### config.mk
export PLATFORM = ihp-sg13g2
export DESIGN_NAME = ifmap_free_ctrl
export DESIGN_NICKNAME = d
export VERILOG_FILES = /design/src/rtl/ifmap_free_ctrl.sv
export SDC_FILE = /design/constraint.sdc
export NUM_CORES = 1
export LEC_CHECK = 0
export BUFFER_PORTS_ARGS = -buffer_cell sg13g2_buf_4
export CORE_ASPECT_RATIO = 1.4
export CORE_MARGIN = 30
export CORE_UTILIZATION = 35
export DETAILED_ROUTE_END_ITERATION = 8
export GPL_ROUTABILITY_DRIVEN = 0
export PLACE_DENSITY = 0.49
export REMOVE_ABC_BUFFERS = 1
export SYNTH_ARGS = -nofsm -noshare
export SYNTH_HDL_FRONTEND = slang
export SYNTH_SLANG_ARGS = --single-unit
### constraint.sdc
create_clock -name clk -period 3.1 [get_ports clk]
set_clock_uncertainty 0.2 [all_clocks]
set_input_delay 0.62 -clock clk [delete_from_list [all_inputs] [get_ports clk]]
set_output_delay 0.62 -clock clk [all_outputs]
set_load 0.005 [all_outputs]
### src/rtl/ifmap_free_ctrl.sv
// Ifmap buffer free controller: aggregates per-channel completes into bank
// free requests, queues them and hands them out round-robin over a valid/ready port.
module ifmap_free_ctrl #(
  parameter  int NUM_CH    = 4,
  parameter  int CNT_W     = 5,
  parameter  int NUM_BANKS = 4,
  parameter  int PEND_MAX  = 3,
  parameter  int L1_EVERY  = 2,
  parameter  int L2_EVERY  = 4,
  parameter  int L3_EVERY  = 1,
  localparam int BANK_W    = $clog2(NUM_BANKS),
  localparam int PEND_W    = $clog2(PEND_MAX + 1)
) (
  input  logic              clk,
  input  logic              rst,
  input  logic              start,
  input  logic [1:0]        layer_type,
  input  logic [CNT_W-1:0]  total_frees,
  input  logic [NUM_CH-1:0] complete,
  input  logic              free_ready,
  output logic              free_valid,
  output logic [BANK_W-1:0] free_bank,
  output logic              busy,
  output logic              layer_done,
  output logic              err
);

  typedef enum logic [1:0] {
    S_IDLE  = 2'd0,
    S_RUN   = 2'd1,
    S_DRAIN = 2'd2
  } state_t;

  state_t              state_q, state_d;
  logic [NUM_CH-1:0]   mask_q, mask_d;
  logic [CNT_W-1:0]    agg_q, agg_d;
  logic [CNT_W-1:0]    gen_q, gen_d;
  logic [CNT_W-1:0]    done_q, done_d;
  logic [CNT_W-1:0]    total_q, total_d;
  logic [CNT_W-1:0]    every_q, every_d;
  logic [PEND_W-1:0]   pend_q, pend_d;
  logic [BANK_W-1:0]   bank_d;
  logic                err_d;
  logic                ldone_d;

  logic                active;
  logic                hs;
  logic [NUM_CH-1:0]   mask_or;
  logic                dup;
  logic                evt;
  logic                exhausted;
  logic                at_every;
  logic                gen;

  // Event decode: complete is only observed while a layer runs and no start is present.
  always_comb begin
    active    = (state_q != S_IDLE) && !start;
    hs        = free_valid && free_ready;
    mask_or   = mask_q | complete;
    dup       = active && (|(mask_q & complete));
    evt       = active && (&mask_or);
    exhausted = (gen_q == total_q);
    at_every  = (agg_q == (every_q - CNT_W'(1)));
    gen       = evt && !exhausted && at_every;
  end

  always_comb begin
    state_d = state_q;
    mask_d  = mask_q;
    agg_d   = agg_q;
    gen_d   = gen_q;
    done_d  = done_q;
    total_d = total_q;
    every_d = every_q;
    pend_d  = pend_q;
    bank_d  = free_bank;
    err_d   = err;
    ldone_d = 1'b0;

    if (start) begin
      // Start (from any state) aborts and relatches; the bank pointer carries over.
      state_d = S_RUN;
      mask_d  = '0;
      agg_d   = '0;
      gen_d   = '0;
      done_d  = '0;
      pend_d  = '0;
      total_d = (total_frees == '0) ? CNT_W'(1) : total_frees;
      case (layer_type)
        2'd0:    every_d = CNT_W'(L1_EVERY);
        2'd1:    every_d = CNT_W'(L2_EVERY);
        2'd2:    every_d = CNT_W'(L3_EVERY);
        default: every_d = CNT_W'(1);
      endcase
      err_d = (layer_type == 2'd3);
    end else begin
      if (state_q != S_IDLE) begin
        mask_d = evt ? '0 : mask_or;
        if (dup) err_d = 1'b1;
        if (evt) begin
          if (exhausted)     err_d = 1'b1;
          else if (at_every) agg_d = '0;
          else               agg_d = agg_q + CNT_W'(1);
        end
      end

      if (gen) gen_d = gen_q + CNT_W'(1);

      if (hs) begin
        done_d = done_q + CNT_W'(1);
        bank_d = free_bank + BANK_W'(1);
      end

      case ({gen, hs})
        2'b10: begin
          if (pend_q == PEND_W'(PEND_MAX)) err_d  = 1'b1;
          else                             pend_d = pend_q + PEND_W'(1);
        end
        2'b01:   pend_d = pend_q - PEND_W'(1);
        default: pend_d = pend_q;
      endcase

      case (state_q)
        S_RUN: begin
          if (gen && (gen_d == total_q)) state_d = S_DRAIN;
        end
        S_DRAIN: begin
          if (hs && (done_d == total_q)) begin
            state_d = S_IDLE;
            ldone_d = 1'b1;
          end
        end
        default: state_d = state_q;
      endcase
    end
  end

  always_ff @(posedge clk) begin
    if (rst) begin
      state_q    <= S_IDLE;
      mask_q     <= '0;
      agg_q      <= '0;
      gen_q      <= '0;
      done_q     <= '0;
      total_q    <= '0;
      every_q    <= '0;
      pend_q     <= '0;
      free_bank  <= '0;
      free_valid <= 1'b0;
      busy       <= 1'b0;
      layer_done <= 1'b0;
      err        <= 1'b0;
    end else begin
      state_q    <= state_d;
      mask_q     <= mask_d;
      agg_q      <= agg_d;
      gen_q      <= gen_d;
      done_q     <= done_d;
      total_q    <= total_d;
      every_q    <= every_d;
      pend_q     <= pend_d;
      free_bank  <= bank_d;
      free_valid <= (pend_d != '0);
      busy       <= (state_d != S_IDLE);
      layer_done <= ldone_d;
      err        <= err_d;
    end
  end

endmodule

==> results by group, run 1 <==
Status
  – Status: finished, final reports clean

Power and ir drop
  – Pwr per Cell Area: roughly 210 nW/um2
  – Peak supply drop: between 800 and 900 uV
  – Leak: just under 400 nW

Floorplan
  – Die area: roughly 27000 um2
  – Row count: 32
  – Tap Count: 0
  – Initial Utilization: a little over a third
  – I/O Pins: 21
  – Die Ht: between 150 and 200 um
  – Die Wd: approximately 150 um
  – Core area: 10600 um2

Yosys
  – Post-synthesis simple-gate area fraction: around a quarter
  – Mux share of post-synthesis cell area: less than 1%
  – Top cells by area, synth: dfrbpq_1, xnor2_1, nor2_1
  – Post-synth top area cell: dfrbpq_1
  – Mapped Area: between 3000 and 4000 um2
  – Compound-Gate Fraction of Synth Area: a little over a tenth
  – Post-Syn Instances: 237
  – Post-synthesis area per instance: approximately 16 um2
  – Synth cell types: 32
  – Post-synth top area share: between 40% and 50%
  – Synth warnings: 1
  – Count leader, synth: dfrbpq_1
  – Main combinational cell family by area after synthesis: simple AND/OR/NAND/NOR gates
  – Synth top cells by count: dfrbpq_1, nor2_1, nand2_1
  – Synth Flop Type: dfrbpq_1
  – Xor-xnor portion of the synthesized cell area: ~11%
  – Sequential-to-total area share from yosys stat: between 40% and 50%
  – Number of synthesized register bits: 37

Layout
  – Fraction of layout cells with a size suffix above 1: between 10% and 20%
  – Area grow syn2layout: 16.9%
  – Nets: roughly 320
  – Final instance area: about 4400 um2
  – N_diodes: 0

Route
  – Routed wire length per instance: around 22 um
  – DRC: 0
  – Initial DRC count: 50
  – WL final: 6540 um
  – Drt pass-1 iters: 4
  – Antenna Violating Nets Remaining: 0
  – Post-DR vias/cell: roughly 5.3
  – DR vias: between 1500 and 2000

Placed design
  – Post-DP HPWL: 5270 um
  – I/O Buffers: 20
  – Placed Area: roughly 4300 um2

Worst hold path
  – Worst hold path type: flop to flop
  – Hold Path Cell Cnt: 2

Worst setup path
  – Crit path DAT: ~1.9 ns
  – Setup crit end kind: flop
  – Worst path required time: about 3.0 ns
  – Worst setup SP type: input port
  – Critical Path Fanout Max: 7
  – Critical setup path kind: input port to flop
  – R2R depth: 8

GRT
  – Initial antenna violation count: 0
  – Vias in the first global route: about 1600
  – Overall global routing resource usage: about 3.6%
  – Total grt overflow: 0
  – Largest net degree at the start of global routing: 9
  – First-pass GRT wire length: around 11000 um

Clock network
  – Clk pin slew, worst setup/hold paths: ~0.040 ns
  – Sink Count: 37
  – Post-CTS Setup Inserts: 0
  – CTS tree: done
  – CTS resizes: 0
  – Worst-Skew Late Latency: 0.23 ns
  – Root buffer cell: buf_4
  – Hold buffers post-CTS: 0
  – CTS max path bufs: 2
  – Num CTS Buffers: 9
  – H-tree Lvls: 3

Timing
  – Max-fanout violation count: 0
  – Final setup fails: 0
  – RSZ-0062 raised after global routing: no
  – Final period util: between 60% and 70%
  – Worst slew margin: approximately nine tenths
  – Post-layout min period: about 1.9 ns
  – Post-route setup TNS: 0 ns
  – Top achievable clock speed: between 500 and 600 MHz
  – Fin. Hold Viols: 0
  – Slew at the pin closest to its max-slew limit: approximately 0.24 ns
  – Final Max Tran Viols: 0

Flow run
  – Max Cap Viol: 0
## flip-flops by register name, summed over array words and instances, names as in the netlist, 3 cells and up
register and cells:
gen_q 5, total_q 5, every_q 3, mask_q 4
agg_q 5, done_q 5
## power by group
part	total [mW]	internal, mW	switching (mW)
clock	0.222	0.109	0.112
sequential	0.661	0.654	0.00681
combinational	0.0540	0.0241	0.0298
total	0.937	0.788	0.149
## final timing paths
kind / start / to / slack (ns)
worst min-delay path: mask_q[1] / mask_q[1] / 0.1
worst max-delay path: complete[3] / err / 1.15
worst min register to register: mask_q[1] / mask_q[1] / 0.1
worst max register to register: state_q[0] / err / 1.28
## cell usage in the layout (no fill, tap or decap), types with 2 or more instances in the layout
cell type	netlist	routed
nor2_1	30	30
dfrbpq_1	37	37
xor2_1	10	10
nand2b_1	6	6
nand3b_1	3	3
nand2_1	21	21
nand3_1	8	8
o21ai_1	11	11
and2_1	6	6
xnor2_1	18	18
nor3_1	6	6
a21oi_1	20	20
inv_1	10	13
mux2_1	2	2
buf_4	0	29
and3_1	3	3
a22oi_1	6	6
a21o_1	3	3
nand4_1	7	7
or2_2	3	3
tiehi	1	37
or2_1	3	3
buf_1	6	7
nor2b_1	6	6
## per-layer routing
layer | share of wire (%) | wire length [um] | global-route usage (%)
Metal5 | 0 | 0 | 0
Metal4 | 0.84 | 55 | 0
Metal3 | 43 | 2810 | 5.35
Metal2 | 56 | 3680 | 9.35
## final cells by class
| type | count | area, um2 |
|---|---|---|
| fillers | 699 | 6130 |
| flip-flops and latches | 37 | 1810 |
| multi-input cells | 179 | 1810 |
| repair buffers | 27 | 341 |
| tie cells | 37 | 269 |
| clock buffers | 9 | 131 |
| inverters | 10 | 54.4 |
| clock inverters | 3 | 16.3 |
## cell families after synthesis
group / Yosys count
xor gates and xnor gates: 28
other: 1
and+or+nand+nor: 107
buffers and inverters: 20
AOI/OAI and AO/OA: 42
DFF: 37
muxes: 2
## critical path, cell delays in order
cell	delay (ns)
buf_4	0.07
or2_2	0.07
nand3_1	0.12
nor3_2	0.14
and4_2	0.26
buf_1	0.18
nand4_1	0.17
a21o_1	0.16
a21oi_2	0.05
## per-stage QoR
stage / utilization, % / worst slack, ns / power (mW) / hold slack [ns] / cells
floorplan: - / 1.20 / 0.696 / 0.0708 / 263
global placement: 40.6 / 0.934 / 0.724 / 0.0864 / 290
detailed placement: 40.6 / 0.915 / 0.724 / 0.0871 / 290
CTS: 42.0 / 1.15 / 0.950 / 0.0998 / 302
global route: 42.0 / 1.10 / 0.972 / 0.121 / 302
finish: 42.0 / 1.15 / 0.937 / 0.0973 / 302
(Power assumes the default switching activity.)
==> run 2: changes to the inputs <==
--- a/config.mk
+++ b/config.mk
@@ -5,13 +5,14 @@
 export SDC_FILE = /design/constraint.sdc
 export NUM_CORES = 1
 export LEC_CHECK = 0
+export ABC_AREA = 1
 export BUFFER_PORTS_ARGS = -buffer_cell sg13g2_buf_4
 export CORE_ASPECT_RATIO = 1.4
 export CORE_MARGIN = 30
 export CORE_UTILIZATION = 35
 export DETAILED_ROUTE_END_ITERATION = 8
 export GPL_ROUTABILITY_DRIVEN = 0
-export PLACE_DENSITY = 0.49
+export PLACE_DENSITY = 0.52
 export REMOVE_ABC_BUFFERS = 1
 export SYNTH_ARGS = -nofsm -noshare
 export SYNTH_HDL_FRONTEND = slang
==> constraint.sdc (replaced) <==
create_clock -name clk -period 1.79 [get_ports clk]
set_clock_uncertainty 0.2 [all_clocks]
set_input_delay 0.358 -clock clk [delete_from_list [all_inputs] [get_ports clk]]
set_output_delay 0.358 -clock clk [all_outputs]
set_load 0.005 [all_outputs]
==> run 2 against run 1 <==
  * Design area is 6.1% higher
  * Global-route usage hardly changed
  * Clock-buffer cell count stayed put
  * Register-to-register slack worse by 1.2 ns
  * Utilization is 5.3 points higher
  * Via count is 7.9% higher
  * Clock power is 73% higher
  * Non-clock buffer count is 42 higher
  * Routed wire length is 1.5% higher
==> results by group, run 2 <==
Status
  – Status: finished, final reports clean

Timing
  – Fin. Hold Viols: 0 (unchanged)
  – Post-layout min period: about 1.7 ns
  – Max-fanout violation count: 0 (unchanged)
  – Final Max Tran Viols: 0 (unchanged)
  – RSZ-0062 raised after global routing: yes
  – Final period util: between 90 and 100%
  – Top achievable clock speed: between 500 and 600 MHz
  – Final setup fails: 0 (unchanged)
  – Worst slew margin: 92.3% (+1.9 points)
  – Hold Worst Slack: 0.0911 ns (-0.00619 ns)
  – Slew at the pin closest to its max-slew limit: 0.192 ns (-0.0485 ns)
  – Post-route setup TNS: 0 ns (unchanged)

Placed design
  – Post-DP HPWL: 5200 um (-1.3%)
  – Placed Area: 4410 um2 (+2.8%)
  – I/O Buffers: 20 (unchanged)

Worst setup path
  – Worst setup SP type: flop
  – Crit path DAT: 1.64 ns (-0.21 ns)
  – Worst path required time: 1.70 ns (-1.30 ns)
  – Setup crit end kind: flop
  – Critical Path Fanout Max: 4 (-3)
  – Critical setup path kind: flop to flop

Clock network
  – Sink Count: 37 (unchanged)
  – Worst-Skew Late Latency: 0.23 ns (about the same)
  – Clk pin slew, worst setup/hold paths: 0.05 ns (about the same)
  – Hold buffers post-CTS: 0 (unchanged)
  – CTS tree: done
  – Num CTS Buffers: 9 (unchanged)
  – Root buffer cell: buf_4
  – H-tree Lvls: 3 (unchanged)
  – CTS max path bufs: 2 (unchanged)

Floorplan
  – Initial Utilization: 36.1% (+0.22 points)
  – I/O Pins: 21 (unchanged)
  – Die Wd: 146 um (-1.6%)
  – Row count: 31 (-3.1%)
  – Core area: 9960 um2 (-5.8%)
  – Tap Count: 0 (unchanged)
  – Die Ht: 180 um (-1.8%)
  – Die area: 26200 um2 (-3.3%)

Route
  – Drt pass-1 iters: 4 (unchanged)
  – Detail Route Metal3 WL: 2520 um (-10%)
  – Antenna Violating Nets Remaining: 0 (unchanged)
  – DR vias: 1737 (+7.9%)
  – Initial DRC count: 62 (+24%)
  – DRC: 0 (unchanged)
  – Routed wire length per instance: 18.5 um (-14%)
  – Post-DR vias/cell: 4.85 (-9.0%)
  – WL Metal4: 97 um (+76%)
  – WL final: 6640 um (+1.5%)
  – Metal2 WL: 4020 um (+9.4%)

Yosys
  – Synth Flop Type: dfrbpq_1
  – Post-synth top area cell: dfrbpq_1
  – Post-synth top area share: 50.4% (+2.6 points)
  – Synth top cells by count: nand2_1, dfrbpq_1, nor2_1
  – Synth warnings: 1 (unchanged)
  – Synth cell types: 24 (-25%)
  – Mapped Area: 3600 um2 (-5.2%)
  – Count leader, synth: nand2_1
  – Post-Syn Instances: 245 (+3.4%)
  – Number of synthesized register bits: 37 (unchanged)
  – Top cells by area, synth: dfrbpq_1, nand2_1, nor2_1
  – Sequential-to-total area share from yosys stat: 50.4% (+2.6 points)
  – Post-synthesis area per instance: 14.7 um2 (-8.3%)

Layout
  – Commonest non-fill, non-tap cell in the layout: buf_1
  – Area grow syn2layout: 30.8%
  – Register area: 1820 um2 (+0.50%)
  – Nets: 372 (+18%)
  – Most frequent cells in the layout: buf_1, tiehi, nand2_1
  – Multi-input logic area: 1620 um2 (-11%)
  – Fraction of layout cells with a size suffix above 1: 15.9% (+3.7 points)
  – # fillers: 661 (-5.4%)
  – N_diodes: 0 (unchanged)
  – Final instance area: 4700 um2 (+6.1%)

Power and ir drop
  – Pwr per Cell Area: 351 nW/um2 (+66%)
  – Peak supply drop: 2990 uV (+240%)
  – Leak: 336 nW (-14%)
  – Power consumption: 1.65 mW (+76%)

Flow run
  – Max Cap Viol: 0 (unchanged)

Worst hold path
  – Worst hold path type: input port to flop

GRT
  – Largest net degree at the start of global routing: 9 (unchanged)
  – Initial antenna violation count: 0 (unchanged)
  – Overall global routing resource usage: 3.61% (+0.038 points)
  – First-pass GRT wire length: 10300 um (-2.0%)
  – Vias in the first global route: 1712 (+4.3%)
  – Total grt overflow: 0 (unchanged)
-- run 2: changes by cell type after synthesis, moves of 4 or more --
cell and change:
and2_1 -5, xnor2_1 -5, nand2_1 +18, inv_1 +20, a22oi_1 -4, nor2_1 +4
a21oi_1 -6, nor2_2 +4, nor3_1 +9
-- run 2: area by class of cell --
type / count / area share [%]
tie: 37 / 5.71
clock buffer: 9 / 2.78
timing repair buffer: 69 / 14.3
multi-input combinational: 173 / 34.4
inverter: 30 / 3.74
clock inverter: 3 / 0.347
sequential: 37 / 38.7
-- run 2: kinds of logic (layout without fill, tap and decap cells) --
kind of cell	Yosys count	count (layout)	share of synthesized area, %
AO/OA/AOI/OAI	30	30	7.67
XOR/XNOR	20	20	8.07
buffers and inverters	34	111	5.40
flip-flops	37	37	50.4
other	1	37	0.202
AND/OR/NAND/NOR	123	123	28.3
-- run 2: repair_timing --
item                                    in CTS  in global routing
setup buffers                                0                 10
endpoints found under the setup margin       0                  8
resized for setup                            0                 21
-- run 2: critical path, cell delays in order (launching register included) --
cell and delay, ns:
dfrbpq_1 0.23, xor2_1 0.15, nor2_1 0.06, nor2b_2 0.09
nor2_2 0.09, buf_1 0.09, nand2_1 0.06, inv_1 0.05
nand3_1 0.08, a21oi_1 0.09, nand2_1 0.08, nor2_2 0.07
nand2_1 0.05, nand2_1 0.04, nand3_1 0.12, nand2_2 0.05
-- run 2: report_power, final --
| group | total, mW | switching [mW] | internal, mW |
|---|---|---|---|
| sequential | 1.15 | 0.00887 | 1.14 |
| combinational | 0.121 | 0.0653 | 0.0554 |
| clock | 0.385 | 0.195 | 0.189 |
-- run 2: worst paths after layout --
kind / start / endpoint / slack, ns / cells past startpoint
setup / recovery: gen_q[0] / busy / 0.06 / 15
hold / removal: rst / pend_q[1] / 0.09 / 2
setup reg to reg: gen_q[0] / busy / 0.06 / 15
hold reg to reg: agg_q[4] / agg_q[4] / 0.10 / 1
-- run 2: metrics by stage --
stage | instances | worst slack (ns) | utilization, %
floorplan | 277 | -0.0748 | -
global placement | 336 | -0.0505 | 44.3
detailed placement | 336 | -0.0681 | 44.3
CTS | 348 | 0.00361 | 45.7
global route | 358 | -0.0865 | 47.2
finish | 358 | 0.0644 | 47.2
-- run 2: metal layers --
metal | GRT usage [%] | share of wire [%]
Metal2 | 9.98 | 61
Metal3 | 5.11 | 38
Metal4 | 0 | 1.5
Metal5 | 0 | 0
==> run 3: changes to the inputs <==
--- a/config.mk
+++ b/config.mk
@@ -14,6 +14,7 @@
 export GPL_ROUTABILITY_DRIVEN = 0
 export PLACE_DENSITY = 0.52
 export REMOVE_ABC_BUFFERS = 1
+export SETUP_SLACK_MARGIN = 0.1
 export SYNTH_ARGS = -nofsm -noshare
 export SYNTH_HDL_FRONTEND = slang
 export SYNTH_SLANG_ARGS = --single-unit
==> run 3 against run 2 <==
  * The run now ends with negative setup slack unresolved
  * Die area unchanged
  * Global-route usage grew 0.17 points
  * Sequential power about the same
  * Sequential cell count is the same
  * Clock power is essentially flat
  * Combinational power is 11% higher
  * Critical path type unchanged
  * Largest cell class unchanged
  * Largest power group unchanged
  * Highest routed layer unchanged
==> results by group, run 3 (synthesized netlist as in run 2, its figures left out) <==
Floorplan
  – Tap Count: 0 (unchanged)
  – Initial Utilization: 36.1% (unchanged)
  – I/O Pins: 21 (unchanged)
  – Core area: 9960 um2 (unchanged)
  – Row count: 31 (unchanged)
  – Die Wd: 146 um (unchanged)
  – Die area: 26200 um2 (unchanged)
  – Die Ht: 180 um (unchanged)

Worst hold path
  – Worst hold path type: input port to flop

Layout
  – Multi-input logic area: 1640 um2 (+1.6%)
  – Commonest non-fill, non-tap cell in the layout: buf_1
  – N_diodes: 0 (unchanged)
  – # fillers: 637 (-3.6%)
  – Area grow syn2layout: 36.2%
  – Most frequent cells in the layout: buf_1, tiehi, nand2_1, dfrbpq_1
  – Utilization after layout: 49.2% (+2.0 points)
  – Fraction of layout cells with a size suffix above 1: 20.4% (+4.5 points)
  – Register area: 1820 um2 (about the same)
  – Cell Count, Final, Fillers Out: 377 (+5.3%)
  – Nets: 391 (+5.1%)

Timing
  – Hold Worst Slack: 0.0955 ns (+0.00442 ns)
  – Max-fanout violation count: 0 (unchanged)
  – Final period util: 102% (+5.1 points)
  – Final setup fails: 1 (+1)
  – Setup ws final: -0.0273 ns (-0.0917 ns)
  – Top achievable clock speed: 550 MHz (-5.0%)
  – Final Max Tran Viols: 0 (unchanged)
  – Post-route setup TNS: -0.0273 ns (-0.0273 ns)
  – Slew at the pin closest to its max-slew limit: 0.196 ns (+0.00320 ns)
  – Worst slew margin: 92.2% (-0.13 points)
  – Post-layout min period: 1.82 ns (+0.0917 ns)
  – RSZ-0062 raised after global routing: yes
  – Fin. Hold Viols: 0 (unchanged)

Clock network
  – Root buffer cell: buf_4
  – Num CTS Buffers: 9 (unchanged)
  – CTS max path bufs: 2 (unchanged)
  – CTS tree: done
  – Sink Count: 37 (unchanged)
  – H-tree Lvls: 3 (unchanged)
  – Clk pin slew, worst setup/hold paths: 0.05 ns (about the same)
  – Worst-Skew Late Latency: 0.23 ns (about the same)

Status
  – Violated checks: negative setup slack
  – Status: complete, but fails checks

Worst setup path
  – Critical Path Fanout Max: 2 (-2)
  – Worst path required time: 1.70 ns (about the same)
  – Crit path DAT: 1.72 ns (+0.08 ns)
  – Setup crit end kind: flop
  – Critical setup path kind: flop to flop
  – Worst setup SP type: flop

Route
  – Initial DRC count: 64 (+3.2%)
  – DR vias: 1814 (+4.4%)
  – Highest Signal Layer: Metal4
  – WL Metal4: 249 um (+160%)
  – Routed wire length per instance: 18.4 um (-0.93%)
  – Post-DR vias/cell: 4.81 (-0.83%)
  – Metal2 WL: 4100 um (+1.8%)
  – DRC: 0 (unchanged)
  – WL final: 6920 um (+4.3%)
  – Detail Route Metal3 WL: 2580 um (+2.5%)
  – Antenna Violating Nets Remaining: 0 (unchanged)
  – Drt pass-1 iters: 4 (unchanged)

Placed design
  – Cells after DPL: 336 (unchanged)
  – I/O Buffers: 20 (unchanged)
  – Post-DP HPWL: 5200 um (unchanged)

GRT
  – Total grt overflow: 0 (unchanged)
  – Vias in the first global route: 1808 (+5.6%)
  – Overall global routing resource usage: 3.78% (+0.17 points)
  – First-pass GRT wire length: 10900 um (+5.2%)
  – Initial antenna violation count: 0 (unchanged)
  – Largest net degree at the start of global routing: 9 (unchanged)

Power and ir drop
  – Pwr per Cell Area: 340 nW/um2 (-3.2%)
  – Leak: 330 nW (-1.8%)
  – Peak supply drop: 3240 uV (+8.1%)

Flow run
  – Max Cap Viol: 0 (unchanged)
## run 3: cell count changes in the layout (fill, tap and decap cells not counted), sizes merged
cell  change
buf      +19
## run 3: repair_timing
action                                  in CTS  in global routing
pin swaps                                    5                 12
hold buffers                                 0                  0
gates cloned                                 0                  0
endpoints found under the setup margin       6                 11
endpoints found under the hold margin        0                  0
setup buffers                               17                 12
gates resized for setup                     10                 29
## run 3: area by class of cell
type / count / area share (%)
Clock buffer: 9 / 2.67
Clock inverter: 3 / 0.333
Inverter: 30 / 3.45
Multi-Input combinational cell: 173 / 33.6
Sequential cell: 37 / 37.2
Tie cell: 37 / 5.48
Timing Repair Buffer: 88 / 17.3
## run 3: path summary, 6_finish.rpt
kind                                  from  slack, ns         end  depth (start not counted)
worst max-delay path            every_q[0]      -0.03  every_q[0]                         20
worst max register to register  every_q[0]      -0.03  every_q[0]                         20
worst min register to register    agg_q[4]        0.1    agg_q[4]                          1
worst min-delay path                   rst        0.1   pend_q[1]                          2
## run 3: where the power goes
group / total [mW] / internal [mW] / switching (mW)
Clock: 0.384 / 0.189 / 0.195
Sequential: 1.15 / 1.14 / 0.00870
Combinational: 0.134 / 0.0650 / 0.0688
Total: 1.66 / 1.39 / 0.273
## run 3: worst max-delay path: stages (launching register included)
cell and delay, ns:
dfrbpq_2 0.19, buf_8 0.07, buf_1 0.07, buf_1 0.06
buf_1 0.06, buf_1 0.06, buf_1 0.06, buf_2 0.07
buf_2 0.07, buf_2 0.07, buf_2 0.07, buf_2 0.07
buf_2 0.07, buf_2 0.07, buf_2 0.07, buf_2 0.07
buf_2 0.07, buf_2 0.07, buf_2 0.07, nor2_1 0.05
nor3_1 0.04
## run 3: routing by layer
| metal | vias up | GRT usage [%] |
|---|---|---|
| Metal1 | 1040 | - |
| Metal2 | 748 | 10.5 |
| Metal3 | 26 | 5.21 |
| Metal4 | 0 | 0.177 |
| Metal5 | - | 0 |
## run 3: per-stage QoR
| step | area [um2] | total power, mW | worst slack, ns |
|---|---|---|---|
| final | 4900 | 1.66 | -0.0273 |
| after detailed placement | 4410 | 1.27 | -0.0681 |
| after global routing | 4900 | 1.73 | -0.142 |
| after global placement | 4410 | 1.27 | -0.0505 |
| after floorplan | 3830 | 1.22 | -0.0748 |
| after CTS | 4710 | 1.67 | 0.0877 |
